<file path="src/rtl/inst_fetch.sv">
// inst_fetch - RV32I instruction fetch stage.
//
// Holds the PC, issues one word read at a time to instruction memory over a
// req/ack handshake, and hands each fetched word plus its PC to decode through
// a one-entry valid/ready buffer. A redirect from execute retargets the PC;
// a read already in flight when the redirect lands is allowed to finish and
// its data is thrown away (DROP), so no wrong-path word is ever presented.
//
// Ports
//   clk, rst_n              clock, asynchronous active-low reset
//   imem_req/addr           read request and word address (held until ack)
//   imem_ack/rdata          read completion and returned word
//   redir_valid/pc          one-cycle PC redirect, target low bits ignored
//   inst_valid/inst/inst_pc output buffer to decode
//   inst_ready              decode consumes the buffer this cycle
module inst_fetch #(
  parameter logic [31:0] RESET_PC = 32'h0000_0000
) (
  input  logic        clk,
  input  logic        rst_n,
  output logic        imem_req,
  output logic [31:0] imem_addr,
  input  logic        imem_ack,
  input  logic [31:0] imem_rdata,
  input  logic        redir_valid,
  input  logic [31:0] redir_pc,
  output logic        inst_valid,
  output logic [31:0] inst,
  output logic [31:0] inst_pc,
  input  logic        inst_ready
);

  typedef enum logic [1:0] {IDLE, FETCH, WAIT_OUT, DROP} state_t;

  typedef struct packed {
    logic        vld;
    logic [31:0] pc;
    logic [31:0] word;
  } obuf_t;

  state_t      state, state_n;
  logic [31:0] pc, pc_n;
  logic [31:0] req_addr, req_addr_n;
  obuf_t       ob, ob_n;
  logic [31:0] tgt;

  // Word-aligned redirect target; masking keeps every input bit in use.
  assign tgt = redir_pc & 32'hFFFF_FFFC;

  always_ff @(posedge clk or negedge rst_n) begin
    if (!rst_n) begin
      state    <= IDLE;
      pc       <= RESET_PC;
      req_addr <= RESET_PC;
      ob       <= '0;
    end else begin
      state    <= state_n;
      pc       <= pc_n;
      req_addr <= req_addr_n;
      ob       <= ob_n;
    end
  end

  always_comb begin
    state_n    = state;
    pc_n       = pc;
    req_addr_n = req_addr;
    ob_n       = ob;
    case (state)
      IDLE: begin
        state_n = FETCH;
        if (redir_valid) begin
          pc_n       = tgt;
          req_addr_n = tgt;
        end else begin
          req_addr_n = pc;
        end
      end
      FETCH: begin
        if (redir_valid) begin
          pc_n = tgt;
          // Acked word is wrong-path: drop it and issue the target at once.
          // Unacked: the old read must still complete before the target goes out.
          if (imem_ack) req_addr_n = tgt;
          else          state_n    = DROP;
        end else if (imem_ack) begin
          ob_n.vld  = 1'b1;
          ob_n.word = imem_rdata;
          ob_n.pc   = req_addr;
          pc_n      = req_addr + 32'd4;
          state_n   = WAIT_OUT;
        end
      end
      WAIT_OUT: begin
        // Redirect beats a same-cycle consume: the buffered word is flushed.
        if (redir_valid) begin
          ob_n.vld   = 1'b0;
          pc_n       = tgt;
          req_addr_n = tgt;
          state_n    = FETCH;
        end else if (ob.vld && inst_ready) begin
          ob_n.vld   = 1'b0;
          req_addr_n = pc;
          state_n    = FETCH;
        end
      end
      DROP: begin
        if (redir_valid) pc_n = tgt;
        if (imem_ack) begin
          req_addr_n = redir_valid ? tgt : pc;
          state_n    = FETCH;
        end
      end
      default: state_n = IDLE;
    endcase
  end

  // Request decoded from registered state only.
  assign imem_req   = (state == FETCH) || (state == DROP);
  assign imem_addr  = req_addr;
  assign inst_valid = ob.vld;
  assign inst       = ob.word;
  assign inst_pc    = ob.pc;

endmodule

</file>
<file path="config.mk">
export PLATFORM = asap7
export DESIGN_NAME = inst_fetch
export DESIGN_NICKNAME = d
export VERILOG_FILES = /design/src/rtl/inst_fetch.sv
export SDC_FILE = /design/constraint.sdc
export NUM_CORES = 1
export LEC_CHECK = 0
export ABC_AREA = 1
export BUFFER_PORTS_ARGS = -buffer_cell BUFx3_ASAP7_75t_R
export CORE_AREA = 2 2 19.2 19.4
export CORNER = BC
export DETAILED_ROUTE_END_ITERATION = 16
export DIE_AREA = 0 0 21.2 21.4
export PLACE_DENSITY = 0.7
export SETUP_SLACK_MARGIN = 10.0
export SLEW_MARGIN = 40
export SYNTH_ARGS = -nofsm -noshare
export SYNTH_HDL_FRONTEND = slang
export SYNTH_SLANG_ARGS = --single-unit
export TNS_END_PERCENT = 100
</file>
<file path="constraint.sdc">
# times in ps, capacitances in fF
create_clock -name clk -period 210 [get_ports clk]
set_input_delay 10.5 -clock clk [delete_from_list [all_inputs] [get_ports clk]]
set_output_delay 10.5 -clock clk [all_outputs]
set_load 5 [all_outputs]
</file>
==> run summary, run 1 <==
Unique masters post-synth: 34
total of buffers placed on input and output ports: 164
Critical Path Sink: pc[19]
terminus of the critical flop-to-flop path: pc[19]
Critical Path Start: imem_addr[5]
compound-gate portion of the synthesized area: 0.2212
number of buffers created by CTS: 17
largest fanout on the critical path: 6
outcome: finished, final reports clean
worst path bufs/invs: 1
Post-Syn Instances: 863
core footprint: 291.2 sq um
cell accounting for the most synthesized area: DFFASRHQNx1_ASAP7_75t_R
total power divided by cell area: 39490 nW/um^2
slowest stage cell, crit path: DFFASRHQNx1_ASAP7_75t_R
worst hold-check path type: input port to flip-flop
CTS root buf: BUFx4_ASAP7_75t_R
sort of element at the start of the critical path: flip-flop
Synth area leaders: DFFASRHQNx1_ASAP7_75t_R 44%, NOR2x1_ASAP7_75t_R 10%, AO21x1_ASAP7_75t_R 9.8%, INVx1_ASAP7_75t_R 5.2%, NAND2x1_ASAP7_75t_R 5.0%
initial drt markers: 167
RSZ-0062 raised after global routing: true
clock tree from TritonCTS: done
number of detailed-route iterations in the first pass: 4
largest family of logic cells by synthesized area: simple AND/OR/NAND/NOR gates
maximum number of pins on one net before global-route repair: 41
number of pins with negative max-slew slack in the final report: 0
nets: 1483
endpoint kind of the worst setup timing path: flip-flop
DRC: 0
placement-stage cell area: 138.2 sq um
slew at the pin closest to its max-slew limit: 147.7 ps
HPWL after DPL: 2181 um
worst-case headroom to the max-slew limit: 0.5383
final routed wirelength across all metal layers: 3193 um
Max-Cap Viols: 0
proportion of layout cells with a drive suffix above 1: 0.3983
critical path cell sequence: BUFx3, NOR2x1, NAND2x1, NOR2x1, NAND2x2, NOR2x2, NAND2x1, XOR2x1, NAND2x1, AOI21x1
number of stages on the worst setup path: 10
mean area per synthesized cell: 0.1309 sq um
XOR/XNOR share of the synthesized area: 0.007228
clock-pin slew reported for the worst setup and hold paths after clock tree synthesis: 13 ps
post-synthesis adder-cell area fraction: 0
Die X: 21.20 um
highest-count cells in the layout ignoring fill and taps: 227 x BUFx3_ASAP7_75t_R, 211 x BUFx2_ASAP7_75t_R, 133 x INVx1_ASAP7_75t_R, 131 x DFFASRHQNx1_ASAP7_75t_R, 131 x TIEHIx1_ASAP7_75t_R
Setup CP Type: flip-flop to flip-flop
number of global-route vias before repair: 9044
area growth from synthesis to final layout: 43.96%
Antenna Cells: 0
Yosys top cell area share: 0.4396
Clock Skew: 5.148 ps
routed length per placed instance: 2.057 um
mapped cell area: 113.0 sq um
buffer levels on the longest clock path: 2
simple-gate portion of the synthesized area: 0.2331
upper clock frequency limit: 4962 MHz
most frequent standard cell in the layout excluding fill and tap cells: BUFx3_ASAP7_75t_R
Total Die Area: 453.7 sq um
final total power: 0.006423 W
fin util: 0.5585
Finished Layout Cells: 1552
Remaining Overflow, GRT: 0
Req. time, crit path: 257 ps
RePlAce Congestion: 0.5537
CP arrival: 248 ps
Initial Util: 0.3880
Top delay family on crit path: simple AND/OR/NAND/NOR gates
Top cell by count, worst path: NAND2x1_ASAP7_75t_R
total track usage: 0.08314
time the worst path needs with I/O delays and setup: 201.6 ps
antenna-violating nets left: 0
leakage power figure: 83.26 nW
Synth Warn #: 1
number of sinks on the clock net: 131
share of synthesized area occupied by flip-flops and latches: 0.4396
RR Startpoint: imem_addr[5]
chip height: 21.40 um
Max IR drop VDD: 10790 uV
setup violators final: 0
first-pass GRT wire length: 4851 um
clock latency on the worst-skew pair: 64 ps
delay of the slowest critical-path stage: 49 ps
Setup TNS: 0 ps
fin crit share: 0.9598
number of cells on the worst reg-to-reg path: 10
number of hold violations in the final report: 0
FF+latch count, synth: 131
cell count after placement: 1284
vias per std cell: 6.347
minimum setup slack among reg-to-reg paths: 8 ps
total I/O pin count: 167
number of levels the H-tree was split into: 4
count of standard-cell rows: 63
summed area of non-filler cells in the final layout: 162.6 sq um
Via Count: 9850
## cell type report
cell class	instances	area (sq um)
clock buffer	22	4.534
clock inverter	9	0.8019
fill	1435	128.6
inverter	139	6.240
multi-input combinational	531	52.66
sequential	131	49.66
tap	126	3.674
tie	131	5.730
timing repair buffer	463	39.32
## worst register-to-register path, stage delays in order (launching register included)
cell and delay, ps:
DFFASRHQNx1_ASAP7_75t_R 49, BUFx3_ASAP7_75t_R 19, NOR2x1_ASAP7_75t_R 9, NAND2x1_ASAP7_75t_R 10, NOR2x1_ASAP7_75t_R 16, NAND2x2_ASAP7_75t_R 16
NOR2x2_ASAP7_75t_R 16, NAND2x1_ASAP7_75t_R 14, XOR2x1_ASAP7_75t_R 18, NAND2x1_ASAP7_75t_R 8, AOI21x1_ASAP7_75t_R 9
## state kept, by name (all words and copies together), names as in the netlist
signal / cells
imem_addr: 32
inst: 32
inst_pc: 32
inst_valid: 1
pc: 32
state: 2
## layer usage
metal  up-vias  wire length (um)  track usage
M1        3715                 -            -
M2        5327              1182       0.1930
M3         707              1525       0.1637
M4         101               383      0.02861
M5           0               101      0.01986
M6           0                 0            0
M7           -                 0            0
## report_power, final
part | total (W) | internal, W | leakage, nW | switching (W)
clock | 0.00106 | 0.000636 | 4.95 | 0.000419
combinational | 0.00356 | 0.00156 | 63.4 | 0.00200
sequential | 0.00181 | 0.00154 | 14.9 | 0.000266
## repair_timing
item | in CTS | in global routing
pin swaps | 5 | 14
hold buffers | 208 | 3
setup endpoints to repair | 85 | 89
setup buffers | 11 | 11
resized for setup | 4 | 24
cloned | 0 | 4
endpoints found under the hold margin | 151 | 3
## how the worst min path moves through the flow
stage / from / end / depth (start not counted)
after floorplan: rst_n / imem_addr[0] / 0
after global placement: rst_n / inst[26] / 1
after detailed placement: redir_pc[14] / pc[14] / 3
after CTS: redir_pc[6] / pc[6] / 6
after global routing: redir_pc[7] / pc[7] / 6
final: redir_pc[7] / pc[7] / 6
## Yosys cell counts (all sizes together)
cell and number:
NAND2 71, AOI22 12, XOR2 5, NAND3 5
OR2 3, NOR3 1, DFFASRHQN 131, OA22 2
TIEHI 1, BUF 62, OA21 6, OR3 1
NOR2 135, AOI21 19, AO221 2, AOI221 2
AND2 13, OAI22 1, OA211 5, AOI211 17
AO21 147, OAI21 22, INV 139, AND3 61
## stage by stage
stage | hold slack (ps) | setup WS (ps)
6_report | 2.508 | 8.450
5_1_grt | 0.3588 | 3.103
4_1_cts | 0.08855 | 7.536
3_5_place_dp | 27.38 | -4.691
3_3_place_gp | 26.96 | -0.5087
2_1_floorplan | -6.404 | 2.329
## logic make-up after synthesis
family                 after synthesis
AND/OR/NAND/NOR                    290
AO/OA/AOI/OAI                      235
buffers and inverters              201
flip-flops                         131
XOR/XNOR                             5
other                                1
Note: power is estimated with default switching activity, not from simulation.
==> inputs of run 2 (changes only) <==
CORE_AREA = 2 2 17 17.2   (was 2 2 19.2 19.4)
DIE_AREA = 0 0 19 19.2   (was 0 0 21.2 21.4)
GPL_ROUTABILITY_DRIVEN = 1   (was not set)
HOLD_SLACK_MARGIN = 10.0   (was not set)
PLACE_DENSITY = 0.86   (was 0.7)
==> run 2 against run 1 <==
  * The flow now finishes with violations (negative setup slack)
  * Clock power barely moved
  * Combinational power barely moved
  * Hold slack improved by 9.6 ps
==> run summary, run 2 (same netlist as run 1, synthesis figures left out) <==
M4 capacity usage during global routing: 0.03630 (+0.007695)
number of sinks on the clock net: 131 (unchanged)
global-route track usage on M3: 0.2253 (+0.06160)
Sw Pwr: 0.002694 W (+0.20%)
highest-count cells in the layout ignoring fill and taps: 265 x BUFx2_ASAP7_75t_R, 221 x BUFx3_ASAP7_75t_R, 132 x INVx1_ASAP7_75t_R, 131 x DFFASRHQNx1_ASAP7_75t_R, 131 x TIEHIx1_ASAP7_75t_R
Int Pwr: 0.003748 W (+0.37%)
worst hold-check path type: input port to flip-flop
total track usage: 0.1065 (+0.02334)
Antenna Cells: 0 (unchanged)
number of global-route vias before repair: 9463 (+4.6%)
worst path bufs/invs: 2 (+1)
CTS root buf: BUFx4_ASAP7_75t_R
Setup TNS: -0.5166 ps (-0.5166 ps)
Via Count: 10469 (+6.3%)
sequential share of power: 0.282 (about the same)
M2 Resource Use GR: 0.2321 (+0.03904)
total I/O pin count: 167 (unchanged)
time the worst path needs with I/O delays and setup: 210.5 ps (+8.928 ps)
upper clock frequency limit: 4751 MHz (-4.2%)
DRC: 0 (unchanged)
clock tree from TritonCTS: done
total of buffers placed on input and output ports: 164 (unchanged)
chip height: 19.20 um (-10%)
outcome: finished, violations left
part of the power in the clock network: 0.163 (about the same)
slowest stage cell, crit path: DFFASRHQNx1_ASAP7_75t_R
Max-Cap Viols: 0 (unchanged)
clock latency on the worst-skew pair: 61 ps (-3 ps)
number of hold violations in the final report: 0 (unchanged)
final routed wirelength across all metal layers: 3352 um (+5.0%)
Initial Util: 0.5104 (+0.1224)
nets: 1523 (+2.7%)
Die X: 19 um (-10%)
number of pins with negative max-slew slack in the final report: 0 (unchanged)
Finished Layout Cells: 1576 (+1.5%)
fin crit share: 1.002 (+0.04251)
Clock Skew: 3.733 ps (-1.416 ps)
violated checks: negative setup slack
clock-pin slew reported for the worst setup and hold paths after clock tree synthesis: 11 ps (-2 ps)
RePlAce Congestion: 0.5727 (+3.4%)
Remaining Overflow, GRT: 0 (unchanged)
proportion of layout cells with a drive suffix above 1: 0.4154 (+0.01710)
sort of element at the start of the critical path: flip-flop
maximum number of pins on one net before global-route repair: 42 (+2.4%)
number of detailed-route iterations in the first pass: 4 (unchanged)
initial drt markers: 242 (+45%)
count of standard-cell rows: 55 (-13%)
Max IR drop VDD: 13740 uV (+27%)
worst hold slack: 12.11 ps (+9.607 ps)
vias per std cell: 6.643 (+4.7%)
summed area of non-filler cells in the final layout: 164.5 sq um (+1.1%)
routed length per placed instance: 2.127 um (+3.4%)
final total power: 0.006442 W (+0.30%)
delay of the slowest critical-path stage: 49 ps (about the same)
critical path cell sequence: INVx3, NAND2x2, NOR2x2, BUFx5, AND3x1, AO21x1
GR peak layer: M2
largest fanout on the critical path: 41 (+35)
first-pass GRT wire length: 5031 um (+3.7%)
worst-case headroom to the max-slew limit: 0.6000 (+0.06166)
total power divided by cell area: 39170 nW/um^2 (-0.83%)
area growth from synthesis to final layout: 45.60%
Setup CP Type: flip-flop to flip-flop
buffer levels on the longest clock path: 2 (unchanged)
number of levels the H-tree was split into: 4 (unchanged)
CP arrival: 257 ps (+9 ps)
core footprint: 221.3 sq um (-24%)
endpoint kind of the worst setup timing path: flip-flop
placement-stage cell area: 137.0 sq um (-0.86%)
share of total power consumed by net switching: 0.4182 (about the same)
most frequent standard cell in the layout excluding fill and tap cells: BUFx2_ASAP7_75t_R
setup violators final: 2 (+2)
HPWL after DPL: 2085 um (-4.4%)
number of buffers created by CTS: 17 (unchanged)
setup slack of the critical path after layout: -0.4783 ps (-8.928 ps)
antenna-violating nets left: 0 (unchanged)
cell count after placement: 1261 (-1.8%)
Req. time, crit path: 257 ps (about the same)
Total Die Area: 364.8 sq um (-20%)
slew at the pin closest to its max-slew limit: 128.0 ps (-19.73 ps)
Top delay family on crit path: simple AND/OR/NAND/NOR gates
RSZ-0062 raised after global routing: true
power share of the combinational group: 0.555 (about the same)
leakage power figure: 84.12 nW (+1.0%)
run 2: cell types whose count changed in the layout (fill, tap and decap cells not counted), moves of 3 or more:
| cell | change |
|---|---|
| BUFx2_ASAP7_75t_R | +54 |
| BUFx6f_ASAP7_75t_R | -4 |
| INVx5_ASAP7_75t_R | -3 |
| BUFx3_ASAP7_75t_R | -6 |
run 2: layer usage:
layer  up-vias  routed length, um
M1        3795                  -
M2        5611               1084
M3         960               1679
M4         103                483
M5           0                105
M6           0                  0
M7           -                  0
run 2: tightest hold or removal path: stages:
cell and delay, ps:
BUFx2_ASAP7_75t_R 11, BUFx3_ASAP7_75t_R 11, BUFx2_ASAP7_75t_R 13, NAND2x1_ASAP7_75t_R 8, AO21x1_ASAP7_75t_R 13, AO21x1_ASAP7_75t_R 13, OAI21x1_ASAP7_75t_R 5
run 2: per-stage QoR:
step / setup WS [ps] / utilization
after floorplan: 2.329 / -
after global placement: 6.465 / 0.6188
after detailed placement: 3.585 / 0.6188
after CTS: 8.651 / 0.7314
after global routing: 1.945 / 0.7431
final: -0.4783 / 0.7431
run 2: power groups by stage:
stage	Combinational, W	Sequential (W)	Clock (W)
3_3_place_gp	0.00324	0.00183	0
5_1_grt	0.00370	0.00183	0.00108
6_report	0.00358	0.00182	0.00105
4_1_cts	0.00345	0.00181	0.00105
3_5_place_dp	0.00326	0.00183	0
2_1_floorplan	0.00240	0.00179	0
run 2: area by class of cell:
type	count	area, sq um
Clock buffer	26	4.928
Inverter	139	6.255
Tap cell	110	3.208
Sequential cell	131	49.66
Multi-Input combinational cell	530	52.49
Timing Repair Buffer	504	41.79
Fill cell	901	56.85
Tie cell	131	5.730
Clock inverter	5	0.4228
run 2: final timing paths:
check	startpoint	endpoint	slack, ps	depth (start not counted)
worst max-delay path	state[0]	inst[31]	-0.5	6
min in group asynchronous	rst_n	inst_pc[1]	14	6
max in group asynchronous	rst_n	imem_addr[20]	160	5
worst min-delay path	redir_pc[3]	pc[3]	12	7
worst min register to register	pc[3]	pc[3]	39	1
worst max register to register	state[0]	inst[31]	-0.5	6
run 2: timing repair:
item	4_1_cts	5_1_grt
setup buffers	4	15
gates cloned	0	3
setup endpoints to repair	83	89
gates resized for setup	4	22
endpoints found under the hold margin	237	1
pin swaps	2	10
hold buffers	260	2
